--- src/rtl/divider_128by64.sv ---
// Sequential unsigned 128/64 restoring divider with divide-by-zero and quotient-overflow flags.
// Optional macro DIV_RADIX4_EN retires two quotient bits per RUN cycle instead of one.
module divider_128by64 #(
    parameter int DIVIDEND_WIDTH = 128,
    parameter int DIVISOR_WIDTH  = 64
) (
    input  logic                      clk,
    input  logic                      rst,
    input  logic                      start,
    input  logic [DIVIDEND_WIDTH-1:0] in0,
    input  logic [DIVISOR_WIDTH-1:0]  in1,
    output logic [DIVISOR_WIDTH-1:0]  quot,
    output logic [DIVISOR_WIDTH-1:0]  rem,
    output logic                      busy,
    output logic                      rdy,
    output logic                      dbz,
    output logic                      ovf
);

    localparam int W = DIVISOR_WIDTH;
`ifdef DIV_RADIX4_EN
    localparam int STEPS = 2;
`else
    localparam int STEPS = 1;
`endif
    localparam int ITERS = W / STEPS;
    localparam int CW    = $clog2(ITERS);

    typedef enum logic [1:0] {S_IDLE, S_RUN, S_DONE} state_t;

    state_t          r_state;
    state_t          w_state_next;
    logic [2*W-1:0]  r_rq;
    logic [W-1:0]    r_div;
    logic [CW-1:0]   r_cnt;

    logic            w_dbz;
    logic            w_ovf;
    logic            w_last;
    logic [2*W-1:0]  w_rq [0:STEPS];

    // One restoring step on {remainder, quotient}; the partial remainder is the
    // top W+1 bits after the shift, so diff[W] is the borrow out of the trial subtract.
    function automatic logic [2*W-1:0] f_step(input logic [2*W-1:0] rq, input logic [W-1:0] d);
        logic [W:0] diff;
        diff = rq[2*W-1:W-1] - {1'b0, d};
        if (!diff[W])
            f_step = {diff[W-1:0], rq[W-2:0], 1'b1};
        else
            f_step = {rq[2*W-2:W-1], rq[W-2:0], 1'b0};
    endfunction

    assign w_dbz  = (in1 == '0);
    assign w_ovf  = (in0[DIVIDEND_WIDTH-1:W] >= in1);
    assign w_last = (r_cnt == '0);
    assign busy   = (r_state == S_RUN);

    assign w_rq[0] = r_rq;
    genvar gi;
    generate
        for (gi = 0; gi < STEPS; gi++) begin : g_step
            assign w_rq[gi+1] = f_step(w_rq[gi], r_div);
        end
    endgenerate

    always_ff @(posedge clk) begin
        if (rst)
            r_state <= S_IDLE;
        else
            r_state <= w_state_next;
    end

    always_comb begin
        w_state_next = r_state;
        case (r_state)
            S_IDLE, S_DONE: begin
                if (start)
                    w_state_next = (w_dbz || w_ovf) ? S_DONE : S_RUN;
            end
            S_RUN: begin
                if (w_last)
                    w_state_next = S_DONE;
            end
            default: w_state_next = S_IDLE;
        endcase
    end

    always_ff @(posedge clk) begin
        if (rst) begin
            r_rq  <= '0;
            r_div <= '0;
            r_cnt <= '0;
            quot  <= '0;
            rem   <= '0;
            rdy   <= 1'b0;
            dbz   <= 1'b0;
            ovf   <= 1'b0;
        end else if (r_state == S_RUN) begin
            r_rq  <= w_rq[STEPS];
            r_cnt <= r_cnt - CW'(1);
            if (w_last) begin
                quot <= w_rq[STEPS][W-1:0];
                rem  <= w_rq[STEPS][2*W-1:W];
                rdy  <= 1'b1;
            end
        end else if (start) begin
            rdy <= 1'b0;
            dbz <= 1'b0;
            ovf <= 1'b0;
            // Exceptions finish on the accepting edge; dbz wins when both apply.
            if (w_dbz) begin
                dbz  <= 1'b1;
                rdy  <= 1'b1;
                quot <= '1;
                rem  <= in0[W-1:0];
            end else if (w_ovf) begin
                ovf  <= 1'b1;
                rdy  <= 1'b1;
                quot <= '1;
                rem  <= '0;
            end else begin
                r_rq  <= in0;
                r_div <= in1;
                r_cnt <= CW'(ITERS - 1);
            end
        end
    end

endmodule

--- config.mk ---
export PLATFORM = asap7
export DESIGN_NAME = divider_128by64
export DESIGN_NICKNAME = d
export VERILOG_FILES = /design/src/rtl/divider_128by64.sv
export SDC_FILE = /design/constraint.sdc
export NUM_CORES = 1
export LEC_CHECK = 0
export ABC_AREA = 1
export BUFFER_PORTS_ARGS = -buffer_cell BUFx4_ASAP7_75t_R
export CORE_MARGIN = 1.5
export CORE_UTILIZATION = 23
export CORNER = TC
export DETAILED_ROUTE_END_ITERATION = 8
export GPL_ROUTABILITY_DRIVEN = 0
export PLACE_DENSITY = 0.4
export SETUP_SLACK_MARGIN = 5.0
export SLEW_MARGIN = 10
export SYNTH_ARGS = -nofsm -noshare
export SYNTH_HDL_FRONTEND = slang
export SYNTH_SLANG_ARGS = --single-unit
--- constraint.sdc ---
# times in ps, capacitances in fF
create_clock -name clk -period 800 [get_ports clk]
set_clock_uncertainty 5 [all_clocks]
set_input_delay 160 -clock clk [delete_from_list [all_inputs] [get_ports clk]]
set_output_delay 160 -clock clk [all_outputs]
set_load 5 [all_outputs]
# Word-level counts from Yosys, hierarchy flattened
# Cells that the tools add are included.
# word_totals
ff_bits	331
input_bits	195
output_inout_bits	132
word_cells	64
# op_classes
addsub	2
magnitude_cmp	1
n_eq_ne	6
n_mux	30
bitwise	3
n_reduce_logical	13
# op_table
operator	n
128-bit two-way mux	5
64-bit two-way mux	10
65-bit by 64-bit subtractor with 65-bit output	1
64-bit greater-or-equal comparator	1
64-bit logical NOT	1
6-bit two-way mux	4
1-bit two-way mux	7
6-bit logical NOT	1
2-bit two-way mux	3
2-bit inequality test (second input constant)	3
2-bit AND reduction	3
3-bit AND reduction	2
6-bit by 1-bit subtractor with 6-bit output (second input constant)	1
2-bit one-hot mux with 2 select lines	1
4-bit AND reduction	1
1-bit inverter	3
3-bit nonzero test	1
2-bit by 1-bit == test with 1-bit output (second input constant)	1
2-bit == test (second input constant)	1
2-bit logical NOT	1
2-bit by 1-bit inequality test with 1-bit output (second input constant)	1
2-bit nonzero test	1
2-bit OR reduction	1
1-bit logical OR	1

# Depth between registers and ports, before layout
# Gate-level depths: netlist of run 1.
# logic_depth
ltp_word	5
depth_mapped	18
mapped_depth_nobuf	17

# Least setup slack after synthesis of run 1
# OpenSTA, ideal clock, no wires.
# synth_timing
path_kind	in2reg
start	input port in1[60]
end	register r_rq[38]
setup_ps	21.5
arrival_ps	479.5
required_ps	773.5
setup_slack_ps	294.0
stages	14
n_path_buf	2
path_cell_list	INVx1 AO22x1 OR4x1 NOR2x1 NAND2x1 INVx1 NAND2x1 OAI21x1 OAI21x1 INVx1 BUFx2 BUFx2 NAND2x1 AOI21x1
# synth_between
elab_chain_cells	3
word_cells_on_any_way	5
cone_classes	order compare (1); eq/ne (2); reduce/logical (2)
# synth_lines
element	line_no	text
from (decl)	11	input logic [DIVISOR_WIDTH-1:0] in1,
64-bit greater-or-equal comparator / 64-bit logical NOT (equally long branches)	54, 53	
2-bit inequality test (no source line)	-	
3-bit AND reduction (no source line) *	-	
to (signal assigned)	99	r_rq <= w_rq[STEPS];
to (signal assigned)	122	r_rq <= in0;
to (decl)	33	logic [2*W-1:0] r_rq;
# Every way passes the cells marked *; elsewhere a longest branch is shown, timed or not.
# A chain may end at the register's enable or synchronous reset.

# Final worst setup path of run 1
# layout_timing
start	register r_div[0]
end	register r_rq[96]
# layout_between
elab_chain_cells	3
# layout_lines
element	line_no	text
from (decl)	34	logic [W-1:0] r_div;
from (signal assigned)	123	r_div <= in1;
65-bit by 64-bit subtractor with 65-bit output	46	diff = rq[2*W-1:W-1] - {1'b0, d};
128-bit two-way mux	47	if (!diff[W])
128-bit two-way mux	98	end else if (r_state == S_RUN) begin
# Every way passes these cells.

==> results of run 1 <==
[registers in the layout (all words and copies together), names as in the netlist]
signal,flops
ovf,1
quot,64
rem,64
r_state,2
r_rq,128
dbz,1
r_cnt,6
r_div,64
rdy,1
[Yosys cell counts (all sizes together)]
cell	instances	area share, %
AND3	79	1.7
OR4	20	0.52
OA211	1	0.029
MAJ	13	0.43
OA21	20	0.52
AOI221	63	3.2
NAND3	5	0.20
OR5	1	0.029
FA	1	0.052
OAI21	463	14
OA22	2	0.074
AO22	9	0.30
AOI211	4	0.18
AOI22	13	0.48
OR2	8	0.18
NAND2	431	9.7
AND4	3	0.077
AND2	95	2.1
AOI21	500	15
AO21	164	3.6
OR3	8	0.18
INV	579	6.4
BUF	191	3.9
NOR2	257	5.8
XNOR2	65	2.6
XOR2	112	4.5
DFFHQN	331	24
NOR3	9	0.36
[kinds of logic (layout without fill, tap and decap cells)]
| kind of cell | after synthesis | in the layout |
|---|---|---|
| buffers and inverters | 770 | 991 |
| flip-flops | 331 | 331 |
| adder cells (fa/ha/maj) | 14 | 14 |
| AND/OR/NAND/NOR | 916 | 916 |
| AO/OA/AOI/OAI | 1239 | 1239 |
| XOR/XNOR | 177 | 177 |
[metal layers]
layer	global-route usage (%)	up-vias	wire, um	share of wire, %
M7	0	-	0	0
M6	0	0	0	0
M5	1.84	2	489	3.7
M4	2.03	232	737	5.5
M3	15.3	894	6180	46
M2	18.8	16664	5920	44
M1	-	11550	-	-
[critical path, cell delays in order, from the launching register on]
cell and delay (ps):
DFFHQNx1 69, INVx1 23, NAND2x1 20, INVx1 17, FAx1 52, OAI21x1 26
AOI21x1 23, NAND2x1 15, AOI21x1 24, OAI21x1 19, AOI21x1 23, NOR2x1 15
XOR2x2 73, BUFx3 63, OAI21x1 36, NAND2x1 22, AOI21x1 16
[through the flow]
step | power (mW) | setup slack (ps) | std cells | util [%]
final | 2.55 | 215 | 4051 | 25.8
after global routing | 2.65 | 190 | 4051 | 25.8
after CTS | 2.57 | 210 | 4048 | 25.8
after detailed placement | 2.10 | 170 | 4007 | 25.1
after global placement | 2.10 | 171 | 4007 | 25.1
after floorplan | 1.82 | 294 | 3447 | -
[how the worst max path moves through the flow]
stage                        start        to  slack [ps]  cells after the start
final                     r_div[0]  r_rq[96]         215                     16
after global routing      r_div[0]   rem[31]         190                     16
after CTS                 r_div[0]   rem[41]         210                     16
after detailed placement   in1[47]  r_rq[77]         170                     14
after global placement     in1[47]  quot[23]         171                     13
after floorplan            in1[60]  r_rq[38]         294                     14
[power groups by stage]
stage          logic [mW]  clock network, mW  registers [mW]
2_1_floorplan        1.17                  0           0.650
3_3_place_gp         1.43                  0           0.666
3_5_place_dp         1.43                  0           0.665
4_1_cts              1.44              0.487           0.649
5_1_grt              1.50              0.502           0.652
6_report             1.42              0.476           0.648
[cell type report]
type	count	area share [%]
Multi-Input combinational cell	2346	58.4
Inverter	579	5.78
Sequential cell	331	21.8
Clock buffer	35	2.25
Clock inverter	6	0.247
Timing Repair Buffer	371	8.98
Tap cell	383	2.52
==> results by group, run 1 <==
Synthesis
  – Post-synthesis xor/xnor area fraction: 7.16%
  – Yosys warns: 1
  – Sequential share of the synthesized area: 24.4%
  – Cells after synthesis: 3,447
  – Adder-cell share of the synthesized area: 0.482%
  – Synthesized area: 396 um2
  – Number of synthesized register bits: 331
  – Largest family of logic cells by synthesized area: compound AO/OA/AOI/OAI gates
  – Compound-Gate Fraction of Synth Area: 36.8%
  – Unique masters post-synth: 37
  – Syn_nets: 3,643
  – Post-synthesis simple-gate area fraction: around a fifth
  – Mapped Avg Cell Area: 0.115 um2

Clock tree
  – Clk slew on worst S/H paths: 16 ps
  – Hold-fix buffers, CTS: 0
  – Skew-Pair Late Insertion Delay: 100 ps
  – Clock root cell: BUFx8
  – CTS Buf Count: 23
  – Clock buffer depth: 3
  – Post-CTS setup buffers: 0
  – CTS tree: done
  – CTS H-tree depth: 1
  – Post-cts repair resize count: 0
  – Clk sinks: 331

Final layout
  – Reg area: 96.5 um2
  – Most common cell after layout, fill and taps aside: INVx1
  – Final layout net count: 3,848
  – Area Overhead vs Synth: 11.8%
  – Number of diodes: 0
  – Fraction of layout cells with a size suffix above 1: 20.7%
  – Number of fill cells: 8,132
  – Most frequent cells in the layout: INVx1 (566), AOI21x1 (500), OAI21x1 (463), NAND2x1 (421), DFFHQNx1 (330)
  – Footprint of the multi-input gates: 259 um2
  – Cell area after layout: between 400 and 500 um2

Run
  – Maxcap violations: 0

Detailed routing
  – Number of DRC markers in iteration 0: 348
  – Pre-antenna DRT Iters: 4
  – Final WL: ~13 mm
  – Vias per std cell: 7.24
  – Vias: 29,342
  – Drt drc: 0
  – Wire per inst: between 3 and 4 um
  – Routed Antenna Nets: 0

STA
  – Final Max Tran Viols: 0
  – Max-Slew Margin vs Limit: between 20% and 30%
  – Period Utilization, post-route: 73.1%
  – Max Clock Freq: around 1700 MHz
  – Final setup fails: 0
  – Final hold violations: 0
  – Setup TNS: 0 ps
  – Worst slew pin tran: 239 ps
  – Min Tclk post-route: 585 ps
  – Hold WS: ~50 ps
  – RSZ-0062 raised after global routing: no

Worst setup path
  – R2R setup slack: 215 ps
  – RR Endpoint: r_rq[96]
  – Peak fanout along the critical path: 23
  – CP Data Arrival Time: 666 ps
  – Critical path class: flop to flop
  – Reg2reg start: r_div[0]
  – Worst setup EP type: flop
  – WP data required: 881 ps
  – Startpoint types: flop
  – R2R cell count: 16

Global route
  – Largest net degree at the start of global routing: 130
  – GR Util All Layers: 7.82%
  – Aggregate global routing overflow: 0
  – Wire length of the first global-routing pass: 18.6 mm
  – Vias in the first global route: 26,621

Die
  – I/O pins: roughly 330
  – Cell Rows: 153
  – Full die area: 1980 um2
  – Die W: 44.5 um
  – Die height: 44.5 um
  – Initial core utilization: 23.1%
  – Core footprint: roughly 1700 um2

Power
  – Pint: about 1.3 mW
  – Logic pwr share: a little under three fifths
  – P per Cell Area: 5750 nW/um2
  – Net Sw Frac: 47.0%
  – Sw power: between 1 and 1.5 mW
  – Power share of the sequential group: 25.4%
  – Worst vdd ir: 2.30 mV
  – Static leakage: 362 nW
  – Clk pwr share: 18.7%

Placement
  – Placed Area: 430 um2
  – Port Buf Inserts: 326
  – Post-DP HPWL: 10.9 mm

Run status
  – Status: finished, final reports clean

Min path
  – Tightest Hold Check Type: flop to flop
  – Min-Delay Path Depth: 1
  – Worst hold start: quot[0]
  – WHS Endpoint: quot[0]
Power figures use the tool's default switching activity.
==> run 2, diff against run 1 <==
--- a/config.mk
+++ b/config.mk
@@ -5,14 +5,14 @@
 export SDC_FILE = /design/constraint.sdc
 export NUM_CORES = 1
 export LEC_CHECK = 0
-export ABC_AREA = 1
+export ABC_AREA = 0
 export BUFFER_PORTS_ARGS = -buffer_cell BUFx4_ASAP7_75t_R
 export CORE_MARGIN = 1.5
 export CORE_UTILIZATION = 23
 export CORNER = TC
 export DETAILED_ROUTE_END_ITERATION = 8
 export GPL_ROUTABILITY_DRIVEN = 0
-export PLACE_DENSITY = 0.4
+export PLACE_DENSITY = 0.41
 export SETUP_SLACK_MARGIN = 5.0
 export SLEW_MARGIN = 10
 export SYNTH_ARGS = -nofsm -noshare
==> constraint.sdc (replaced) <==
# times in ps, capacitances in fF
create_clock -name clk -period 600 [get_ports clk]
set_clock_uncertainty 5 [all_clocks]
set_input_delay 120 -clock clk [delete_from_list [all_inputs] [get_ports clk]]
set_output_delay 120 -clock clk [all_outputs]
set_load 5 [all_outputs]
==> run 2 against run 1 <==
- first-iteration DRC count is 130% higher
- register-to-register slack worse by 200 ps
- routed wire length is 1.6% lower
- fmax is 0.45% higher
- hold slack worse by 0.12 ps
- synthesized cell count is 19% lower
- core utilization is 0.85 points higher
- global-route usage is 0.70 points higher
==> results by group, run 2 <==
STA
  – Min Tclk post-route: 582 ps (-2.59 ps)
  – Hold WS: 50.1 ps (-0.122 ps)
  – Final hold violations: 0 (unchanged)
  – Setup TNS: 0 ps (unchanged)
  – Final Max Tran Viols: 0 (unchanged)
  – Final setup fails: 0 (unchanged)
  – Max-Slew Margin vs Limit: 21.7% (-3.6 points)
  – RSZ-0062 raised after global routing: yes
  – Period Utilization, post-route: 97.0% (+24 points)
  – Max Clock Freq: 1720 MHz (+0.45%)
  – Worst slew pin tran: 251 ps (+11.6 ps)

Global route
  – GR Util All Layers: 8.52% (+0.70 points)
  – Largest net degree at the start of global routing: 79 (-39%)
  – Vias in the first global route: 24,916 (-6.4%)
  – Wire length of the first global-routing pass: 17.9 mm (-4.1%)
  – Aggregate global routing overflow: 0 (unchanged)

Placement
  – Post-DP HPWL: 10.5 mm (-4.2%)
  – Placed Area: 393 um2 (-8.8%)
  – # placed instances: 3,397 (-15%)
  – Port Buf Inserts: 326 (unchanged)

Clock tree
  – Clock root cell: BUFx8
  – Clk slew on worst S/H paths: 17 ps (about the same)
  – CTS H-tree depth: 1 (unchanged)
  – Clock buffer depth: 3 (unchanged)
  – CTS tree: done
  – Skew-Pair Late Insertion Delay: 100 ps (about the same)
  – CTS Buf Count: 23 (unchanged)
  – Clk sinks: 331 (unchanged)
  – Hold-fix buffers, CTS: 0 (unchanged)

Final layout
  – Fraction of layout cells with a size suffix above 1: 38.5% (+18 points)
  – Cell area after layout: 405 um2 (-8.6%)
  – Most common cell after layout, fill and taps aside: INVx1
  – Most frequent cells in the layout: INVx1 (407), DFFHQNx1 (331), BUFx4 (325), OA211x2 (236), AO21x1 (198)
  – Register name with the most flops: r_rq
  – Final layout net count: 3,280 (-15%)
  – Area Overhead vs Synth: 15.6%
  – Post-Layout Cell Count: 3,461 (-15%)
  – Number of diodes: 0 (unchanged)
  – Largest register FFs: 128 (unchanged)

Die
  – Core footprint: 1520 um2 (-12%)
  – Full die area: 1760 um2 (-11%)
  – Die W: 42.0 um (-5.6%)
  – I/O pins: 327 (unchanged)
  – Cell Rows: 144 (-5.9%)
  – Die height: 42.0 um (-5.6%)
  – Initial core utilization: 23.1% (-0.042 points)

Synthesis
  – Post-synth top flop: DFFHQNx1
  – Yosys warns: 1 (unchanged)
  – Synthesized area: 350 um2 (-12%)
  – Synth area leaders: DFFHQNx1 (28%), OA211x2 (7.9%), AOI221x1 (6.6%), XNOR2x2 (5.5%), INVx1 (5.1%)
  – Number of synthesized register bits: 331 (unchanged)
  – Post-synth top area share: 27.6% (+3.2 points)
  – Syn_nets: 2,973 (-18%)
  – Count leader, synth: INVx1
  – Most frequent cells after synthesis: INVx1 (410), DFFHQNx1 (331), OA211x2 (236)
  – Post-synth ARST share: 0% (unchanged)
  – Cells after synthesis: 2,777 (-19%)
  – Mapped Avg Cell Area: 0.126 um2 (+9.6%)
  – Unique masters post-synth: 43 (+16%)
  – Synth area leader: DFFHQNx1
  – Sequential share of the synthesized area: 27.6% (+3.2 points)

Worst setup path
  – WP data required: 669 ps (-212 ps)
  – Reg2reg start: r_rq[63]
  – Startpoint types: flop
  – CP Data Arrival Time: 651 ps (-15 ps)
  – Peak fanout along the critical path: 7 (-70%)
  – Worst setup EP type: flop
  – Critical path class: flop to flop
  – Beginning of the critical path: r_rq[63]

Power
  – Worst vdd ir: 2.49 mV (+8.1%)
  – Static leakage: 336 nW (-7.3%)
  – Total power: 2.97 mW (+17%)
  – P per Cell Area: 7340 nW/um2 (+28%)

Detailed routing
  – Routed Antenna Nets: 0 (unchanged)
  – Pre-antenna DRT Iters: 4 (unchanged)
  – Number of DRC markers in iteration 0: 806 (+130%)
  – Drt drc: 0 (unchanged)
  – Vias per std cell: 8.37 (+16%)
  – Wire per inst: 3.79 um (+15%)
  – Vias: 28,958 (-1.3%)
  – Final WL: 13.1 mm (-1.6%)

Min path
  – Worst hold start: r_rq[34]
  – Tightest Hold Check Type: flop to flop

Run status
  – Status: finished, final reports clean

Run
  – Maxcap violations: 0 (unchanged)
==> run 2: routing by layer <==
layer / GRT usage (%) / vias to the layer above / wire [um]
M7: 0 / - / 0
M6: 0 / 0 / 0
M5: 2.07 / 0 / 503
M4: 2.17 / 225 / 904
M3: 16.4 / 1386 / 6030
M2: 20.9 / 16714 / 5690
M1: - / 10633 / -
==> run 2: layout make-up <==
cell class	instances	area (um2)
tap	361	10.5
clock buffer	32	8.27
multi-input combinational	1849	221
inverter	410	18.0
clock inverter	9	1.34
sequential	331	96.5
timing repair buffer	469	48.9
fill	6948	1110
==> run 2: worst paths after layout <==
path / to / slack, ps / cells after the start
setup / recovery: r_rq[74] / 18 / 14
hold / removal: r_rq[35] / 50 / 1
setup reg to reg: r_rq[74] / 18 / 14
hold reg to reg: r_rq[35] / 50 / 1
==> run 2: worst max-delay path: stages, from the launching register on <==
cell      delay [ps]
DFFHQNx1          72
AND2x4            27
FAx1              23
MAJx2             37
OA211x2           37
OA31x2            29
OR3x1             36
AO222x2           54
AOI21x1           30
XNOR2x2           58
BUFx3             29
BUFx6f            20
OA21x2            25
OR3x2             42
AOI221x1          18
==> run 2: cells by family (layout without fill, tap and decap cells) <==
kind of cell,count (synthesis),after routing,share of synthesized area [%]
compound gates,1047,1047,38.9
flops,331,331,27.6
fa+ha+maj,36,36,1.37
simple gates,626,626,16.5
xor+xnor,140,140,6.43
buf+inv,597,920,9.29
==> run 2: metrics by stage <==
step / setup slack (ps) / util, %
final: 17.9 / 26.7
after global routing: 3.30 / 26.7
after CTS: 12.1 / 26.5
after detailed placement: 7.35 / 25.9
after global placement: 11.7 / 25.9
after floorplan: 75.0 / -
==> run 2: report_power, final <==
group / switching (mW) / internal [mW]
sequential: 0.0846 / 0.779
combinational: 0.811 / 0.724
clock: 0.276 / 0.296
==> run 2: what timing repair did <==
| item | in CTS | in global routing |
|---|---|---|
| gates resized for setup | 0 | 14 |
| endpoints found under the setup margin | 0 | 50 |
| setup buffers | 0 | 22 |
